<file path="src/rtl/mem_pkg.sv">
// Shared definitions for the unified-memory arbiter: default sizes and requester ids.
package mem_pkg;

  localparam int WORD_W       = 32;
  localparam int ADDR_W_DEF   = 32;
  localparam int DEPTH_DEF    = 128;
  localparam int MAX_WAIT_DEF = 4;

  // Requester identity; used to name the winner of the current cycle.
  typedef enum logic {
    REQ_C = 1'b0,
    REQ_D = 1'b1
  } req_e;

endpackage : mem_pkg

</file>
<file path="src/rtl/mem_starve_ctr.sv">
// Saturating count of consecutive cycles the debug port was kept waiting.
// When the count reaches MAX_WAIT the debug port takes priority on the next contended cycle.
module mem_starve_ctr
  import mem_pkg::*;
#(
  parameter int MAX_WAIT = MAX_WAIT_DEF,
  parameter int CW       = $clog2(MAX_WAIT + 1)
) (
  input  logic          clk,
  input  logic          rst,
  input  logic          d_req,
  input  logic          d_gnt,
  output logic          d_prio,
  output logic [CW-1:0] wait_cnt
);

  logic [CW-1:0] cnt_q;
  logic [CW-1:0] cnt_d;

  // Next count: restart whenever D is idle or served, otherwise count up and saturate.
  always_comb begin
    // NOTE: every combinational output gets a default first so no path leaves it unassigned (no latch).
    cnt_d = cnt_q;
    if (!d_req || d_gnt) begin
      cnt_d = '0;
    end else if (cnt_q != CW'(MAX_WAIT)) begin
      cnt_d = cnt_q + 1'b1;
    end
  end

  // Count register with synchronous reset.
  always_ff @(posedge clk) begin
    // NOTE: state is updated with non-blocking assignments so all flops sample pre-edge values.
    if (rst) begin
      cnt_q <= '0;
    end else begin
      cnt_q <= cnt_d;
    end
  end

  assign d_prio   = (cnt_q == CW'(MAX_WAIT));
  assign wait_cnt = cnt_q;

endmodule : mem_starve_ctr

</file>
<file path="src/rtl/mem_arbiter.sv">
// Two-requester arbiter for the single-port unified memory.
// C (CPU) has fixed priority; D (debug/loader) is guaranteed a slot after MAX_WAIT denials.
// Grants are combinational; read data, error and valid return one cycle later.
module mem_arbiter
  import mem_pkg::*;
#(
  parameter int DEPTH    = DEPTH_DEF,
  parameter int MAX_WAIT = MAX_WAIT_DEF,
  parameter int AW       = ADDR_W_DEF
) (
  input  logic              clk,
  input  logic              rst,
  input  logic              c_req,
  input  logic              c_we,
  input  logic [AW-1:0]     c_addr,
  input  logic [WORD_W-1:0] c_wdata,
  input  logic              d_req,
  input  logic              d_we,
  input  logic [AW-1:0]     d_addr,
  input  logic [WORD_W-1:0] d_wdata,
  output logic              c_gnt,
  output logic              d_gnt,
  output logic [WORD_W-1:0] c_rdata,
  output logic [WORD_W-1:0] d_rdata,
  output logic              c_rvalid,
  output logic              d_rvalid,
  output logic              c_err,
  output logic              d_err,
  output logic [AW-1:0]     mem_addr,
  output logic [WORD_W-1:0] mem_wdata,
  output logic              mem_we,
  output logic              mem_re,
  input  logic [WORD_W-1:0] mem_rdata
);

  localparam int CW = $clog2(MAX_WAIT + 1);

  logic          d_prio;
  logic [CW-1:0] wait_cnt;
  logic          any_gnt;
  logic          sel_we;
  logic          in_range;
  req_e          winner;

  logic              c_rvalid_q, c_rvalid_d, d_rvalid_q, d_rvalid_d;
  logic              c_err_q, c_err_d, d_err_q, d_err_d;
  logic [WORD_W-1:0] c_rdata_q, c_rdata_d, d_rdata_q, d_rdata_d;

  mem_starve_ctr #(
    .MAX_WAIT (MAX_WAIT),
    .CW       (CW)
  ) u_starve_ctr (
    .clk      (clk),
    .rst      (rst),
    .d_req    (d_req),
    .d_gnt    (d_gnt),
    .d_prio   (d_prio),
    .wait_cnt (wait_cnt)
  );

  // Arbitration and memory-side mux: pick one winner and present its access to the memory.
  always_comb begin
    c_gnt     = 1'b0;
    d_gnt     = 1'b0;
    winner    = REQ_C;
    mem_addr  = '0;
    mem_wdata = '0;
    sel_we    = 1'b0;
    if (!rst) begin
      if (d_req && (!c_req || d_prio)) begin
        d_gnt  = 1'b1;
        winner = REQ_D;
      end else if (c_req) begin
        c_gnt  = 1'b1;
      end
    end
    any_gnt = c_gnt || d_gnt;
    if (any_gnt) begin
      mem_addr  = (winner == REQ_D) ? d_addr  : c_addr;
      mem_wdata = (winner == REQ_D) ? d_wdata : c_wdata;
      sel_we    = (winner == REQ_D) ? d_we    : c_we;
    end
    // Out-of-range accesses are granted but never reach the memory.
    in_range = (mem_addr < AW'(DEPTH));
    mem_we   = any_gnt && in_range && sel_we;
    mem_re   = any_gnt && in_range && !sel_we;
  end

  // Response next-state: a grant produces a one-cycle valid; reads capture data, writes hold it.
  always_comb begin
    c_rvalid_d = c_gnt;
    d_rvalid_d = d_gnt;
    c_err_d    = c_gnt && !in_range;
    d_err_d    = d_gnt && !in_range;
    c_rdata_d  = c_rdata_q;
    d_rdata_d  = d_rdata_q;
    if (c_gnt) begin
      if (!in_range)    c_rdata_d = '0;
      else if (!sel_we) c_rdata_d = mem_rdata;
    end
    if (d_gnt) begin
      if (!in_range)    d_rdata_d = '0;
      else if (!sel_we) d_rdata_d = mem_rdata;
    end
  end

  // Response registers; reset also cancels a pulse already scheduled for this edge.
  always_ff @(posedge clk) begin
    if (rst) begin
      c_rvalid_q <= 1'b0;
      d_rvalid_q <= 1'b0;
      c_err_q    <= 1'b0;
      d_err_q    <= 1'b0;
      c_rdata_q  <= '0;
      d_rdata_q  <= '0;
    end else begin
      c_rvalid_q <= c_rvalid_d;
      d_rvalid_q <= d_rvalid_d;
      c_err_q    <= c_err_d;
      d_err_q    <= d_err_d;
      c_rdata_q  <= c_rdata_d;
      d_rdata_q  <= d_rdata_d;
    end
  end

  assign c_rvalid = c_rvalid_q;
  assign d_rvalid = d_rvalid_q;
  assign c_err    = c_err_q;
  assign d_err    = d_err_q;
  assign c_rdata  = c_rdata_q;
  assign d_rdata  = d_rdata_q;

endmodule : mem_arbiter

</file>
<file path="config.mk">
export PLATFORM = ihp-sg13g2
export DESIGN_NAME = mem_arbiter
export DESIGN_NICKNAME = d
export VERILOG_FILES = /design/src/rtl/mem_pkg.sv /design/src/rtl/mem_starve_ctr.sv /design/src/rtl/mem_arbiter.sv
export SDC_FILE = /design/constraint.sdc
export NUM_CORES = 1
export LEC_CHECK = 0
export BUFFER_PORTS_ARGS = -buffer_cell sg13g2_buf_2
export CORE_ASPECT_RATIO = 0.75
export CORE_UTILIZATION = 42
export DETAILED_ROUTE_END_ITERATION = 8
export PLACE_DENSITY = 0.79
export SYNTH_ARGS = -nofsm -noshare
export SYNTH_HDL_FRONTEND = slang
export SYNTH_HIERARCHICAL = 1
export SYNTH_SLANG_ARGS = --single-unit
</file>
<file path="constraint.sdc">
create_clock -name clk -period 1.8 [get_ports clk]
set_input_delay 0.18 -clock clk [delete_from_list [all_inputs] [get_ports clk]]
set_output_delay 0.18 -clock clk [all_outputs]
set_load 0.01 [all_outputs]
</file>
<file path="ihp-sg13g2_excerpts/config.mk">
# Some lines of ihp-sg13g2/config.mk
# A value set with ?= is a default, which the design's own settings replace.
export DONT_USE_CELLS += \
sg13g2_lgcp_1 \
sg13g2_sighold \
sg13g2_slgcp_1 \
sg13g2_dfrbp_2
export CORE_MARGIN ?= 17.5
export PLACE_DENSITY ?= 0.65
export MIN_ROUTING_LAYER    ?= Metal2
export MAX_ROUTING_LAYER    ?= Metal5
</file>
<file path="ihp-sg13g2_excerpts/tech.lef">
# Some lines of ihp-sg13g2/lef/sg13g2_tech.lef
LAYER Metal1
  TYPE ROUTING ;
  DIRECTION HORIZONTAL ;
  PITCH 0.42 ;
  WIDTH 0.16 ;
END Metal1
LAYER Metal2
  TYPE ROUTING ;
  DIRECTION VERTICAL ;
  PITCH 0.48 ;
  WIDTH 0.20 ;
END Metal2
LAYER Metal3
  TYPE ROUTING ;
  DIRECTION HORIZONTAL ;
  PITCH 0.42 ;
  WIDTH 0.20 ;
END Metal3
LAYER Metal4
  TYPE ROUTING ;
  DIRECTION VERTICAL ;
  PITCH 0.48 ;
  WIDTH 0.20 ;
END Metal4
LAYER Metal5
  TYPE ROUTING ;
  DIRECTION HORIZONTAL ;
  PITCH 0.42 ;
  WIDTH 0.20 ;
END Metal5
# Some lines of ihp-sg13g2/lef/sg13g2_stdcell.lef
SITE CoreSite
  CLASS CORE ;
  SIZE 0.48 BY 3.78 ;
END CoreSite
</file>
<file path="ihp-sg13g2_excerpts/setRC.tcl">
# Some lines of ihp-sg13g2/setRC.tcl
# Resistance in kohm and capacitance in pF, per um of wire. Final timing uses extracted values instead.
set_layer_rc -layer Metal2 -resistance 2.53519E-03 -capacitance 1.69121E-04
set_layer_rc -layer Metal3 -resistance 1.54329E-03 -capacitance 1.82832E-04
set_layer_rc -layer Metal4 -resistance 6.31424E-04 -capacitance 1.66454E-04
set_layer_rc -layer Metal5 -resistance 6.84051E-04 -capacitance 8.57431E-05
set_wire_rc -signal -resistance 2.07259E-03 -capacitance 1.73072E-04
set_wire_rc -clock -resistance 2.48603E-03 -capacitance 1.44812E-04
</file>
<file path="ihp-sg13g2_excerpts/cells.lib">
/* An excerpt, not the whole library; the values are those that the flow read. It holds, for a
   selection of cell families, the type with the most total area after synthesis of the first run.
   Some cells of the worst setup path after layout of the first run are included. Delay tables are
   given for some arcs of that path, cut to the rows and columns near its slews and loads. Of an
   arc's conditions, only those that set its delay on the path are kept. Everything else is left
   out. */
/* ihp-sg13g2/lib/sg13g2_stdcell_typ_1p20V_25C.lib */
library (sg13g2_stdcell_typ_1p20V_25C) {
  delay_model : table_lookup;
  capacitive_load_unit (1,pf);
  leakage_power_unit : "1pW";
  time_unit : "1ns";
  voltage_unit : "1V";
  input_threshold_pct_fall : 50;
  input_threshold_pct_rise : 50;
  nom_temperature : 25;
  nom_voltage : 1.2;
  output_threshold_pct_fall : 50;
  output_threshold_pct_rise : 50;
  slew_lower_threshold_pct_fall : 20;
  slew_lower_threshold_pct_rise : 20;
  slew_upper_threshold_pct_fall : 80;
  slew_upper_threshold_pct_rise : 80;
  operating_conditions (sg13g2_stdcell_typ_1p20V_25C) {
    process : 1;
    temperature : 25;
    voltage : 1.2;
  }
  lu_table_template (TIMING_DELAY_7x7ds1) {
    variable_1 : input_net_transition;
    variable_2 : total_output_net_capacitance;
  }
  cell (sg13g2_a21oi_1) {
    area : 9.072;
    cell_leakage_power : 114.477;
    pin (Y) {
      direction : "output";
      function : "!((A1*A2)+B1)";
      max_capacitance : 0.3;
    }
    pin (A1) {
      direction : "input";
      capacitance : 0.00301392;
    }
    pin (A2) {
      direction : "input";
      capacitance : 0.00304949;
    }
    pin (B1) {
      direction : "input";
      capacitance : 0.00287829;
    }
  }
  cell (sg13g2_a22oi_1) {
    area : 10.8486;
    pin (Y) {
      direction : "output";
      function : "!((A1*A2)+(B1*B2))";
      max_capacitance : 0.3;
      timing () {
        related_pin : "B2";
        timing_sense : negative_unate;
        timing_type : combinational;
        when : "(A1 * !A2)";
        cell_rise (TIMING_DELAY_7x7ds1) {
          index_1 ("0.0186, 0.0966");
          index_2 ("0.001, 0.0234, 0.039");
          values ( \
            "0.0488768, 0.181292, 0.271338", \
            "0.0767183, 0.216653, 0.307048" \
          );
        }
      }
    }
    pin (A1) {
      direction : "input";
      capacitance : 0.00310361;
    }
    pin (A2) {
      direction : "input";
      capacitance : 0.00309569;
    }
    pin (B1) {
      direction : "input";
      capacitance : 0.00303787;
    }
    pin (B2) {
      direction : "input";
      capacitance : 0.00301539;
    }
  }
  cell (sg13g2_buf_2) {
    area : 9.072;
    pin (X) {
      direction : "output";
      function : "A";
      max_capacitance : 0.6;
      timing () {
        related_pin : "A";
        timing_sense : positive_unate;
        timing_type : combinational;
        cell_rise (TIMING_DELAY_7x7ds1) {
          index_1 ("0.0186, 0.0966, 0.174");
          index_2 ("0.001, 0.0468, 0.078");
          values ( \
            "0.0560683, 0.126202, 0.169967", \
            "0.0935084, 0.164723, 0.20844", \
            "0.117733, 0.190429, 0.234213" \
          );
        }
      }
    }
    pin (A) {
      direction : "input";
      capacitance : 0.00261926;
    }
  }
  cell (sg13g2_dfrbpq_1) {
    area : 48.9888;
    cell_leakage_power : 510.516;
    pin (Q) {
      direction : "output";
      function : "IQ";
      max_capacitance : 0.3;
      timing () {
        related_pin : "CLK";
        timing_sense : non_unate;
        timing_type : rising_edge;
        cell_rise (TIMING_DELAY_7x7ds1) {
          index_1 ("0.0186, 0.0966");
          index_2 ("0.001, 0.0234");
          values ( \
            "0.156312, 0.221556", \
            "0.193883, 0.259702" \
          );
        }
      }
    }
    pin (CLK) {
      direction : "input";
      capacitance : 0.00276968;
    }
    pin (D) {
      direction : "input";
      capacitance : 0.00141962;
    }
    pin (RESET_B) {
      direction : "input";
      capacitance : 0.00508666;
    }
    ff (IQ,IQN) {
      clear : "RESET_B'";
      clocked_on : "CLK";
      next_state : "D";
    }
  }
  cell (sg13g2_inv_2) {
    area : 7.2576;
    pin (Y) {
      direction : "output";
      function : "!(A)";
      max_capacitance : 0.6;
      timing () {
        related_pin : "A";
        timing_sense : negative_unate;
        timing_type : combinational;
        cell_fall (TIMING_DELAY_7x7ds1) {
          index_1 ("0.0186, 0.0966");
          index_2 ("0.001, 0.0468");
          values ( \
            "0.0173028, 0.0716669", \
            "0.0342181, 0.117249" \
          );
        }
      }
    }
    pin (A) {
      direction : "input";
      capacitance : 0.00567488;
    }
  }
  cell (sg13g2_nand2_1) {
    area : 7.2576;
    cell_leakage_power : 81.2456;
    pin (Y) {
      direction : "output";
      function : "!(A*B)";
      max_capacitance : 0.3;
    }
    pin (A) {
      direction : "input";
      capacitance : 0.00288593;
    }
    pin (B) {
      direction : "input";
      capacitance : 0.00297812;
    }
  }
  cell (sg13g2_nand2_2) {
    area : 10.8864;
    pin (Y) {
      direction : "output";
      function : "!(A*B)";
      max_capacitance : 0.6;
      timing () {
        related_pin : "A";
        timing_sense : negative_unate;
        timing_type : combinational;
        cell_fall (TIMING_DELAY_7x7ds1) {
          index_1 ("0.0186, 0.0966, 0.174, 0.3294");
          index_2 ("0.001, 0.0468");
          values ( \
            "0.027759, 0.128487", \
            "0.0486642, 0.169885", \
            "0.0604594, 0.205843", \
            "0.0763355, 0.262417" \
          );
        }
      }
    }
    pin (A) {
      direction : "input";
      capacitance : 0.00559162;
    }
    pin (B) {
      direction : "input";
      capacitance : 0.00571313;
    }
  }
  cell (sg13g2_nor4_2) {
    area : 21.7728;
    pin (Y) {
      direction : "output";
      function : "!(A+B+C+D)";
      max_capacitance : 0.6;
      timing () {
        related_pin : "B";
        timing_sense : negative_unate;
        timing_type : combinational;
        cell_rise (TIMING_DELAY_7x7ds1) {
          index_1 ("0.0186, 0.0966, 0.174");
          index_2 ("0.001, 0.0468, 0.078");
          values ( \
            "0.106402, 0.381209, 0.565723", \
            "0.131772, 0.407908, 0.592791", \
            "0.148284, 0.429142, 0.614416" \
          );
        }
      }
    }
    pin (A) {
      direction : "input";
      capacitance : 0.00575888;
    }
    pin (B) {
      direction : "input";
      capacitance : 0.00571716;
    }
    pin (C) {
      direction : "input";
      capacitance : 0.00567206;
    }
    pin (D) {
      direction : "input";
      capacitance : 0.00553397;
    }
  }
  cell (sg13g2_o21ai_1) {
    area : 9.072;
    cell_leakage_power : 126.64;
    pin (Y) {
      direction : "output";
      function : "!((A1+A2)*B1)";
      max_capacitance : 0.3;
    }
    pin (A1) {
      direction : "input";
      capacitance : 0.00337155;
    }
    pin (A2) {
      direction : "input";
      capacitance : 0.0033406;
    }
    pin (B1) {
      direction : "input";
      capacitance : 0.00320963;
    }
  }
  cell (sg13g2_or4_1) {
    area : 14.5152;
    pin (X) {
      direction : "output";
      function : "(A+B+C+D)";
      max_capacitance : 0.3;
      timing () {
        related_pin : "B";
        timing_sense : positive_unate;
        timing_type : combinational;
        cell_fall (TIMING_DELAY_7x7ds1) {
          index_1 ("0.0186, 0.0966");
          index_2 ("0.001, 0.0234, 0.039");
          values ( \
            "0.181325, 0.268258, 0.309495", \
            "0.207851, 0.294941, 0.336359" \
          );
        }
      }
    }
    pin (A) {
      direction : "input";
      capacitance : 0.00258785;
    }
    pin (B) {
      direction : "input";
      capacitance : 0.00249715;
    }
    pin (C) {
      direction : "input";
      capacitance : 0.00246439;
    }
    pin (D) {
      direction : "input";
      capacitance : 0.00238229;
    }
  }
}
</file>
Use of the excerpt's cells after synthesis of the first run.
Instances and area: dfrbpq_1 (number 71, area of all instances 3478.2 µm²); nand2_1 (number 115, area of all instances 834.6 µm²); a21oi_1 (number 84, area of all instances 762.0 µm²); o21ai_1 (number 67, area of all instances 607.8 µm²); a22oi_1 (number 18, area of all instances 195.3 µm²); buf_2 (number 14, area of all instances 127.0 µm²); or4_1 (number 4, area of all instances 58.1 µm²); nor4_2 (number 2, area of all instances 43.5 µm²); nand2_2 (number 2, area of all instances 21.8 µm²); inv_2 (number 1, area of all instances 7.3 µm²); other types (17) (number 209, area of all instances 2159.1 µm²); total (number 587, area of all instances 8294.8 µm²).

Worst setup path after layout of the first run, arc by arc. With extracted wires. A load is pins plus wire; the timer also models wire resistance, so a delay can differ from the table's value at that load.

Path type: reg-to-output. Launch clock arrival: 0.2894 ns.

Arcs: dfrbpq_1 (timing arc CLK to Q, transitions rise to rise, input wire delay 0.0000 ns, input transition 0.0272 ns, fanout 1, load capacitance 0.0066 pF, arc delay 0.1769 ns); inv_2 (timing arc A to Y, transitions rise to fall, input wire delay 0.0000 ns, input transition 0.0374 ns, fanout 2, load capacitance 0.0102 pF, arc delay 0.0336 ns); nor3_2 (timing arc C to Y, transitions fall to rise, input wire delay 0.0001 ns, input transition 0.0240 ns, fanout 2, load capacitance 0.0125 pF, arc delay 0.1002 ns); nand2_2 (timing arc A to Y, transitions rise to fall, input wire delay 0.0001 ns, input transition 0.1106 ns, fanout 5, load capacitance 0.0239 pF, arc delay 0.1135 ns); buf_4 (timing arc A to X, transitions fall to fall, input wire delay 0.0002 ns, input transition 0.0938 ns, fanout 6, load capacitance 0.0264 pF, arc delay 0.1162 ns); a22oi_1 (timing arc B2 to Y, transitions fall to rise, input wire delay 0.0002 ns, input transition 0.0358 ns, fanout 2, load capacitance 0.0113 pF, arc delay 0.1167 ns); a21oi_1 (timing arc A2 to Y, transitions rise to fall, input wire delay 0.0001 ns, input transition 0.1292 ns, fanout 1, load capacitance 0.0039 pF, arc delay 0.0945 ns); or4_1 (timing arc B to X, transitions fall to fall, input wire delay 0.0000 ns, input transition 0.0572 ns, fanout 2, load capacitance 0.0123 pF, arc delay 0.2381 ns); nor4_2 (timing arc B to Y, transitions fall to rise, input wire delay 0.0002 ns, input transition 0.0708 ns, fanout 2, load capacitance 0.0108 pF, arc delay 0.1824 ns); buf_1 (timing arc A to X, transitions rise to rise, input wire delay 0.0001 ns, input transition 0.1525 ns, fanout 2, load capacitance 0.0068 pF, arc delay 0.1151 ns); inv_1 (timing arc A to Y, transitions rise to fall, input wire delay 0.0001 ns, input transition 0.0408 ns, fanout 1, load capacitance 0.0062 pF, arc delay 0.0394 ns); nor3_2 (timing arc C to Y, transitions fall to rise, input wire delay 0.0001 ns, input transition 0.0287 ns, fanout 1, load capacitance 0.0122 pF, arc delay 0.1003 ns); buf_2 (timing arc A to X, transitions rise to rise, input wire delay 0.0002 ns, input transition 0.1107 ns, fanout 1, load capacitance 0.0172 pF, arc delay 0.1230 ns).

Data arrival time: 1.8413 ns. Data required time: 1.6200 ns. Path slack: -0.2213 ns.

==> metrics.md, run 1 <==
| Metric | Value |
|---|---|
| Cell area after synthesis | 0.00830 mm^2 |
| Max transition margin | 0.908 |
| Dominant cell type by area after synthesis | dfrbpq_1 |
| Slowest-stage cell, CP | or4_1 |
| Register bit total from synthesis | 71 |
| RSZ-0062 raised after global routing | true |
| CTS H-Tree Depth | 4 |
| Final Critical Period | 2020 ps |
| Fin Hold WS | 61.8 ps |
| Die Area | 0.0309 mm^2 |
| Placed cell area | 0.0118 mm^2 |
| Area contributors post-synth | dfrbpq_1, nand2_1, a21oi_1, nand3_1, o21ai_1 |
| # setup viols final | 65 |
| R2R setup slack | -140 ps |
| Cells along the critical path | inv_2 -> nor3_2 -> nand2_2 -> buf_4 -> a22oi_1 -> a21oi_1 -> or4_1 -> nor4_2 -> buf_1 -> inv_1 -> nor3_2 -> buf_2 |
| Aggregate routed wire length | 29300 um |
| Antenna cell count | 0 |
| Final instance area | 0.0136 mm^2 |
| Initial Util | 0.438 |
| Worst Skew | 6.57 ps |
| Clock Latency Late Sink | 290 ps |
| Worst R2R Path Depth | 15 |
| Most frequent cell after synthesis | nand2_1 |
| Leak | 448 nW |
| Core Region | 0.0190 mm^2 |
| Die height | 157 um |
| Setup crit end kind | output port |
| Sequential share of the synthesized area | 0.419 |
| Vias in the first global route | 5809 |
| WP data required | 1620 ps |
| TritonCTS buffer count | 17 |
| Status | finished with violations |
| Max-fanout violation count | 1 |
| Tapcell count | 0 |
| RR Startpoint | u_starve_ctr/wait_cnt[2] |
| CP peak stage delay | 240 ps |
| DRC | 0 |
| Routed vias/inst | 5.46 |
| ANT nets after route | 0 |
| Worst-path clk slew | 30 ps |
| Mean Syn Cell Area | 14.1 um^2 |
| Yosys cell types | 27 |
| RR Endpoint | c_rdata[13] |
| Max FO, Critical Path | 6 |
| Actual slew at the worst max-slew pin | 230 ps |
| Layout Nets | 1222 |
| Failing checks | fanout limit, setup timing |
| WHS Endpoint | d_rdata[29] |
| Initial antenna violation count | 0 |
| Tot Pwr | 4.68 mW |
| Clock buffer depth | 2 |
| Ys Warns | 4 |
| Max cap viols | 0 |
| Via count | 5835 |
| CP Launch Type | register |
| First-pass detailed-route iteration total | 4 |
| CP Class | register to output port |
| # IOs | 302 |
| Cells after Synth | 587 |
| Final Hold Viols | 0 |
| DR WL/cell | 27.4 um |
| Drt initial violations | 310 |
| All-Layer GR Usage | 0.119 |
| F_max | 495 MHz |
| Area growth syn-to-layout | 64.3% |
| GR Overflow Total | 0 |
| Largest net degree at the start of global routing | 17 |
| Arr. time, crit path | 1840 ps |
| Synth cell count leaders | nand2_1, a21oi_1, dfrbpq_1, nand3_1, o21ai_1 |
| Horiz. Die Dim | 197 um |
| Synth Flop Type | dfrbpq_1 |
| Origin of the worst min-delay path | mem_rdata[29] |
| I/O Buffers | 301 |
| Maximum vdd drop | 4530 uV |
| Final GP Congestion | 0.595 |
| Worst Hold Class | input pin to register |
| Hold Path Stages | 3 |
| Share of cells above drive strength 1 | 0.425 |
| First-pass GRT wire length | 41100 um |
| Root Buffer | buf_8 |
| Setup ws final | -221 ps |
| Slew Viols, Final | 0 |
| Post-route clock period utilization | 1.12 |
| Clock sinks | 71 |
| Row count | 31 |
| Final HPWL DP | 23600 um |
| TritonCTS clock tree | built |
| Top-area cell type share of the netlist area | 0.419 |
| Most frequent CP cell | nor3_2 |
| Final Util | 0.719 |
| P per Cell Area | 344 mW/mm^2 |
==> sequential cells by signal (all words and copies together) (netlist names) <==
register	flops
c_rdata	32
d_rdata	32
u_starve_ctr/wait_cnt	3
c_err	1
c_rvalid	1
d_err	1
d_rvalid	1
==> routing by layer <==
layer / GRT usage / vias up / wire, um
Metal4: 0.00103 / 2 / 1040
Metal3: 0.196 / 174 / 12900
Metal2: 0.289 / 2712 / 15300
Metal1: - / 2947 / -
Metal5: 0 / - / 23
==> timing repair <==
item / CTS / global route
setup endpoints to repair: 106 / 106
pin swaps: 5 / 31
setup buffers: 17 / 16
hold buffers: 0 / 0
resized for setup: 35 / 93
hold endpoints to repair: 0 / 0
==> where the power goes <==
part | total [mW] | switching, mW | internal (mW)
combinational | 0.598 | 0.312 | 0.285
clock | 1.93 | 0.560 | 1.37
sequential | 2.15 | 0.00305 | 2.15
==> logic make-up after synthesis <==
family / after synthesis / share of synthesized area
xor gates and xnor gates: 2 / 0.00350
AOI/OAI and AO/OA: 171 / 0.192
and+or+nand+nor: 272 / 0.279
DFF: 71 / 0.419
buffers and inverters: 69 / 0.105
other: 2 / 0.00175
==> cell usage in the layout, fill, tap and decap left out, drive strengths merged <==
master	instances
nand2	117
nor2b	2
xnor2	2
a22oi	18
nand3	71
inv	17
nor2	25
dfrbpq	71
a21o	2
or4	4
tiehi	71
nor3	4
o21ai	67
and2	36
buf	464
or3	1
a21oi	84
nor4	3
nand2b	2
nand4	7
==> worst max-delay path: cells and delay by family, from the launching register on <==
family                 cells  cell delay (ps)
buffers and inverters      5              430
AND/OR/NAND/NOR            5              730
AO/OA/AOI/OAI              2              210
flip-flops                 1              180
==> final cells by class <==
class | count | area (um^2)
Multi-Input combinational cell | 445 | 4220
Tie cell | 71 | 515
Inverter | 8 | 58.1
Sequential cell | 71 | 3480
Clock buffer | 22 | 786
Fill cell | 928 | 5330
Timing Repair Buffer | 442 | 4520
Clock inverter | 9 | 49.0
==> per-stage QoR <==
step	setup slack [ps]	std cells	TNS, ps
floorplan	2.06	656	0
global placement	-83.0	1005	-2790
global route	-352	1068	-13860
detailed placement	-180	1007	-7830
CTS	-209	1055	-2000
finish	-221	1068	-5080
==> how the worst max path moves through the flow <==
stage                     slack [ps]           to  cells past startpoint                      from
after floorplan                    2       mem_re                     13  u_starve_ctr/wait_cnt[2]
after global placement           -80  c_rdata[23]                     12                     d_req
after detailed placement        -180  c_rdata[28]                     12  u_starve_ctr/wait_cnt[2]
after CTS                       -210       mem_re                     12  u_starve_ctr/wait_cnt[2]
after global routing            -350       mem_re                     12  u_starve_ctr/wait_cnt[2]
final                           -220       mem_re                     12  u_starve_ctr/wait_cnt[2]
No activity file was read; power rests on OpenSTA's default activity.
==> inputs of run 2 (changes only) <==
--- a/config.mk
+++ b/config.mk
@@ -7,9 +7,9 @@
 export LEC_CHECK = 0
 export BUFFER_PORTS_ARGS = -buffer_cell sg13g2_buf_2
 export CORE_ASPECT_RATIO = 0.75
-export CORE_UTILIZATION = 42
+export CORE_UTILIZATION = 38
 export DETAILED_ROUTE_END_ITERATION = 8
-export PLACE_DENSITY = 0.79
+export PLACE_DENSITY = 0.72
 export SYNTH_ARGS = -nofsm -noshare
 export SYNTH_HDL_FRONTEND = slang
 export SYNTH_HIERARCHICAL = 1
==> metrics.md, run 2 (synthesis gave the netlist of run 1 again) <==
| Metric | Value |
|---|---|
| Status | finished with violations |
| Failing checks | fanout limit, setup timing |
| First-pass GRT wire length | 40500 um |
| Initial Util | 0.391 |
| RSZ-0062 raised after global routing | true |
| Worst R2R Path Depth | 17 |
| Root Buffer | buf_8 |
| ANT nets after route | 0 |
| Clock buffer depth | 2 |
| # setup viols final | 102 |
| Die Area | 0.0335 mm^2 |
| CP Launch Type | register |
| Final Hold Viols | 0 |
| R2R setup slack | -200 ps |
| DR WL/cell | 25.8 um |
| Die height | 163 um |
| Detail Route Metal3 WL | 12500 um |
| Post-CTS Hold Buffers | 0 |
| Initial antenna violation count | 0 |
| Commonest non-fill, non-tap cell in the layout | buf_2 |
| Drt initial violations | 275 |
| # fillers | 1148 |
| CTS H-Tree Depth | 4 |
| Metal2 wire length | 15200 um |
| Final HPWL DP | 23600 um |
| F_max | 498 MHz |
| First-pass detailed-route iteration total | 4 |
| CP Class | register to output port |
| Leading cell types in the layout, fill and taps excluded | buf_2, nand2_1, buf_1 |
| All-Layer GR Usage | 0.107 |
| Tapcell count | 0 |
| Slew Viols, Final | 0 |
| Row count | 33 |
| Max FO, Critical Path | 8 |
| GR Overflow Total | 0 |
| Final GP Congestion | 0.590 |
| Largest net degree at the start of global routing | 17 |
| Core Region | 0.0212 mm^2 |
| Vias in the first global route | 5914 |
| Horiz. Die Dim | 206 um |
| Worst Setup EP | mem_re |
| Max-fanout violation count | 1 |
| Worst-path clk slew | 30 ps |
| Antenna cell count | 0 |
| DRC | 0 |
| Setup crit end kind | output port |
| Routed vias/inst | 5.27 |
| Placed cell area | 0.0120 mm^2 |
| GR Util Metal2 | 0.260 |
| I/O Buffers | 301 |
| RR Endpoint | c_rdata[1] |
| Worst setup path start | u_starve_ctr/wait_cnt[2] |
| TritonCTS buffer count | 17 |
| RR Startpoint | u_starve_ctr/wait_cnt[2] |
| Layout Nets | 1247 |
| Gr busiest metal | Metal2 |
| Setup ws final | -208 ps |
| Max cap viols | 0 |
| Area growth syn-to-layout | 63.5% |
| Maximum vdd drop | 6470 uV |
| Metal3 Usage GRT | 0.178 |
| Grt Metal4 use | 0 |
| Aggregate routed wire length | 28200 um |
| Clock sinks | 71 |
| Final Util | 0.640 |
| Clock Latency Late Sink | 290 ps |
| # IOs | 302 |
| Leak | 579 nW |
| Worst Hold Class | input pin to register |
| Routed Metal4 length | 528 um |
| P per Cell Area | 343 mW/mm^2 |
| Share of cells above drive strength 1 | 0.377 |
| Arr. time, crit path | 1830 ps |
| Via count | 5766 |
| TritonCTS clock tree | built |
| Final instance area | 0.0136 mm^2 |
| Max transition margin | 0.841 |
| Post-route clock period utilization | 1.12 |
| Worst Skew | 3.42 ps |
| Final Critical Period | 2010 ps |
| Tot Pwr | 4.65 mW |
| Actual slew at the worst max-slew pin | 399 ps |
| WP data required | 1620 ps |
[run 2: where the power goes]
group | switching [mW] | internal, mW | total [mW]
Sequential | 0.00280 | 2.15 | 2.15
Combinational | 0.296 | 0.275 | 0.571
Clock | 0.551 | 1.38 | 1.93
Total | 0.849 | 3.80 | 4.65
[run 2: worst min-delay path by stage]
stage / slack, ps / cells after the start / from / endpoint
floorplan: 240 / 1 / rst / u_starve_ctr/wait_cnt[1]
global placement: 280 / 2 / d_rdata[3] / d_rdata[3]
detailed placement: 290 / 2 / d_rdata[28] / d_rdata[28]
CTS: 40 / 3 / mem_rdata[23] / d_rdata[23]
global route: 40 / 3 / mem_rdata[29] / d_rdata[29]
finish: 70 / 3 / mem_rdata[17] / d_rdata[17]
[run 2: critical path: stages (launching register included)]
cell and delay [ps]:
dfrbpq_1 170, inv_2 30, nor3_2 40, nand2b_2 140, buf_4 120, buf_1 90, a22oi_1 130, a21oi_1 100
or4_1 210, buf_1 80, nor4_2 120, buf_8 110, inv_1 40, nor3_2 60, buf_2 100
[run 2: timing repair]
item | 4_1_cts | 5_1_grt
hold endpoints to repair | 0 | 0
gates resized for setup | 33 | 50
setup buffers | 7 | 22
pin swaps | 15 | 51
endpoints found under the setup margin | 101 | 101
[run 2: metrics by stage]
step                hold WS (ps)  worst slack, ps  std cells  setup TNS [ps]
global placement             282             -138       1036           -5790
CTS                         42.2             -208       1075           -7250
finish                      67.0             -208       1094          -10750
global route                42.5             -376       1094          -24780
detailed placement           287             -200       1036           -8590
floorplan                    236             2.06        656               0
[run 2: cell type report]
class	instances	area, um^2	area share
Tie cell	71	515	0.0380
Inverter	8	47.2	0.00348
Clock buffer	23	793	0.0585
Clock inverter	9	49.0	0.00361
Timing Repair Buffer	467	4660	0.343
Sequential cell	71	3480	0.257
Multi-Input combinational cell	445	4020	0.296
[run 2: layer usage]
metal / vias up / part of all wire
Metal2: 2651 / 0.54
Metal5: - / 0.000071
Metal3: 112 / 0.44
Metal1: 3001 / -
Metal4: 2 / 0.019
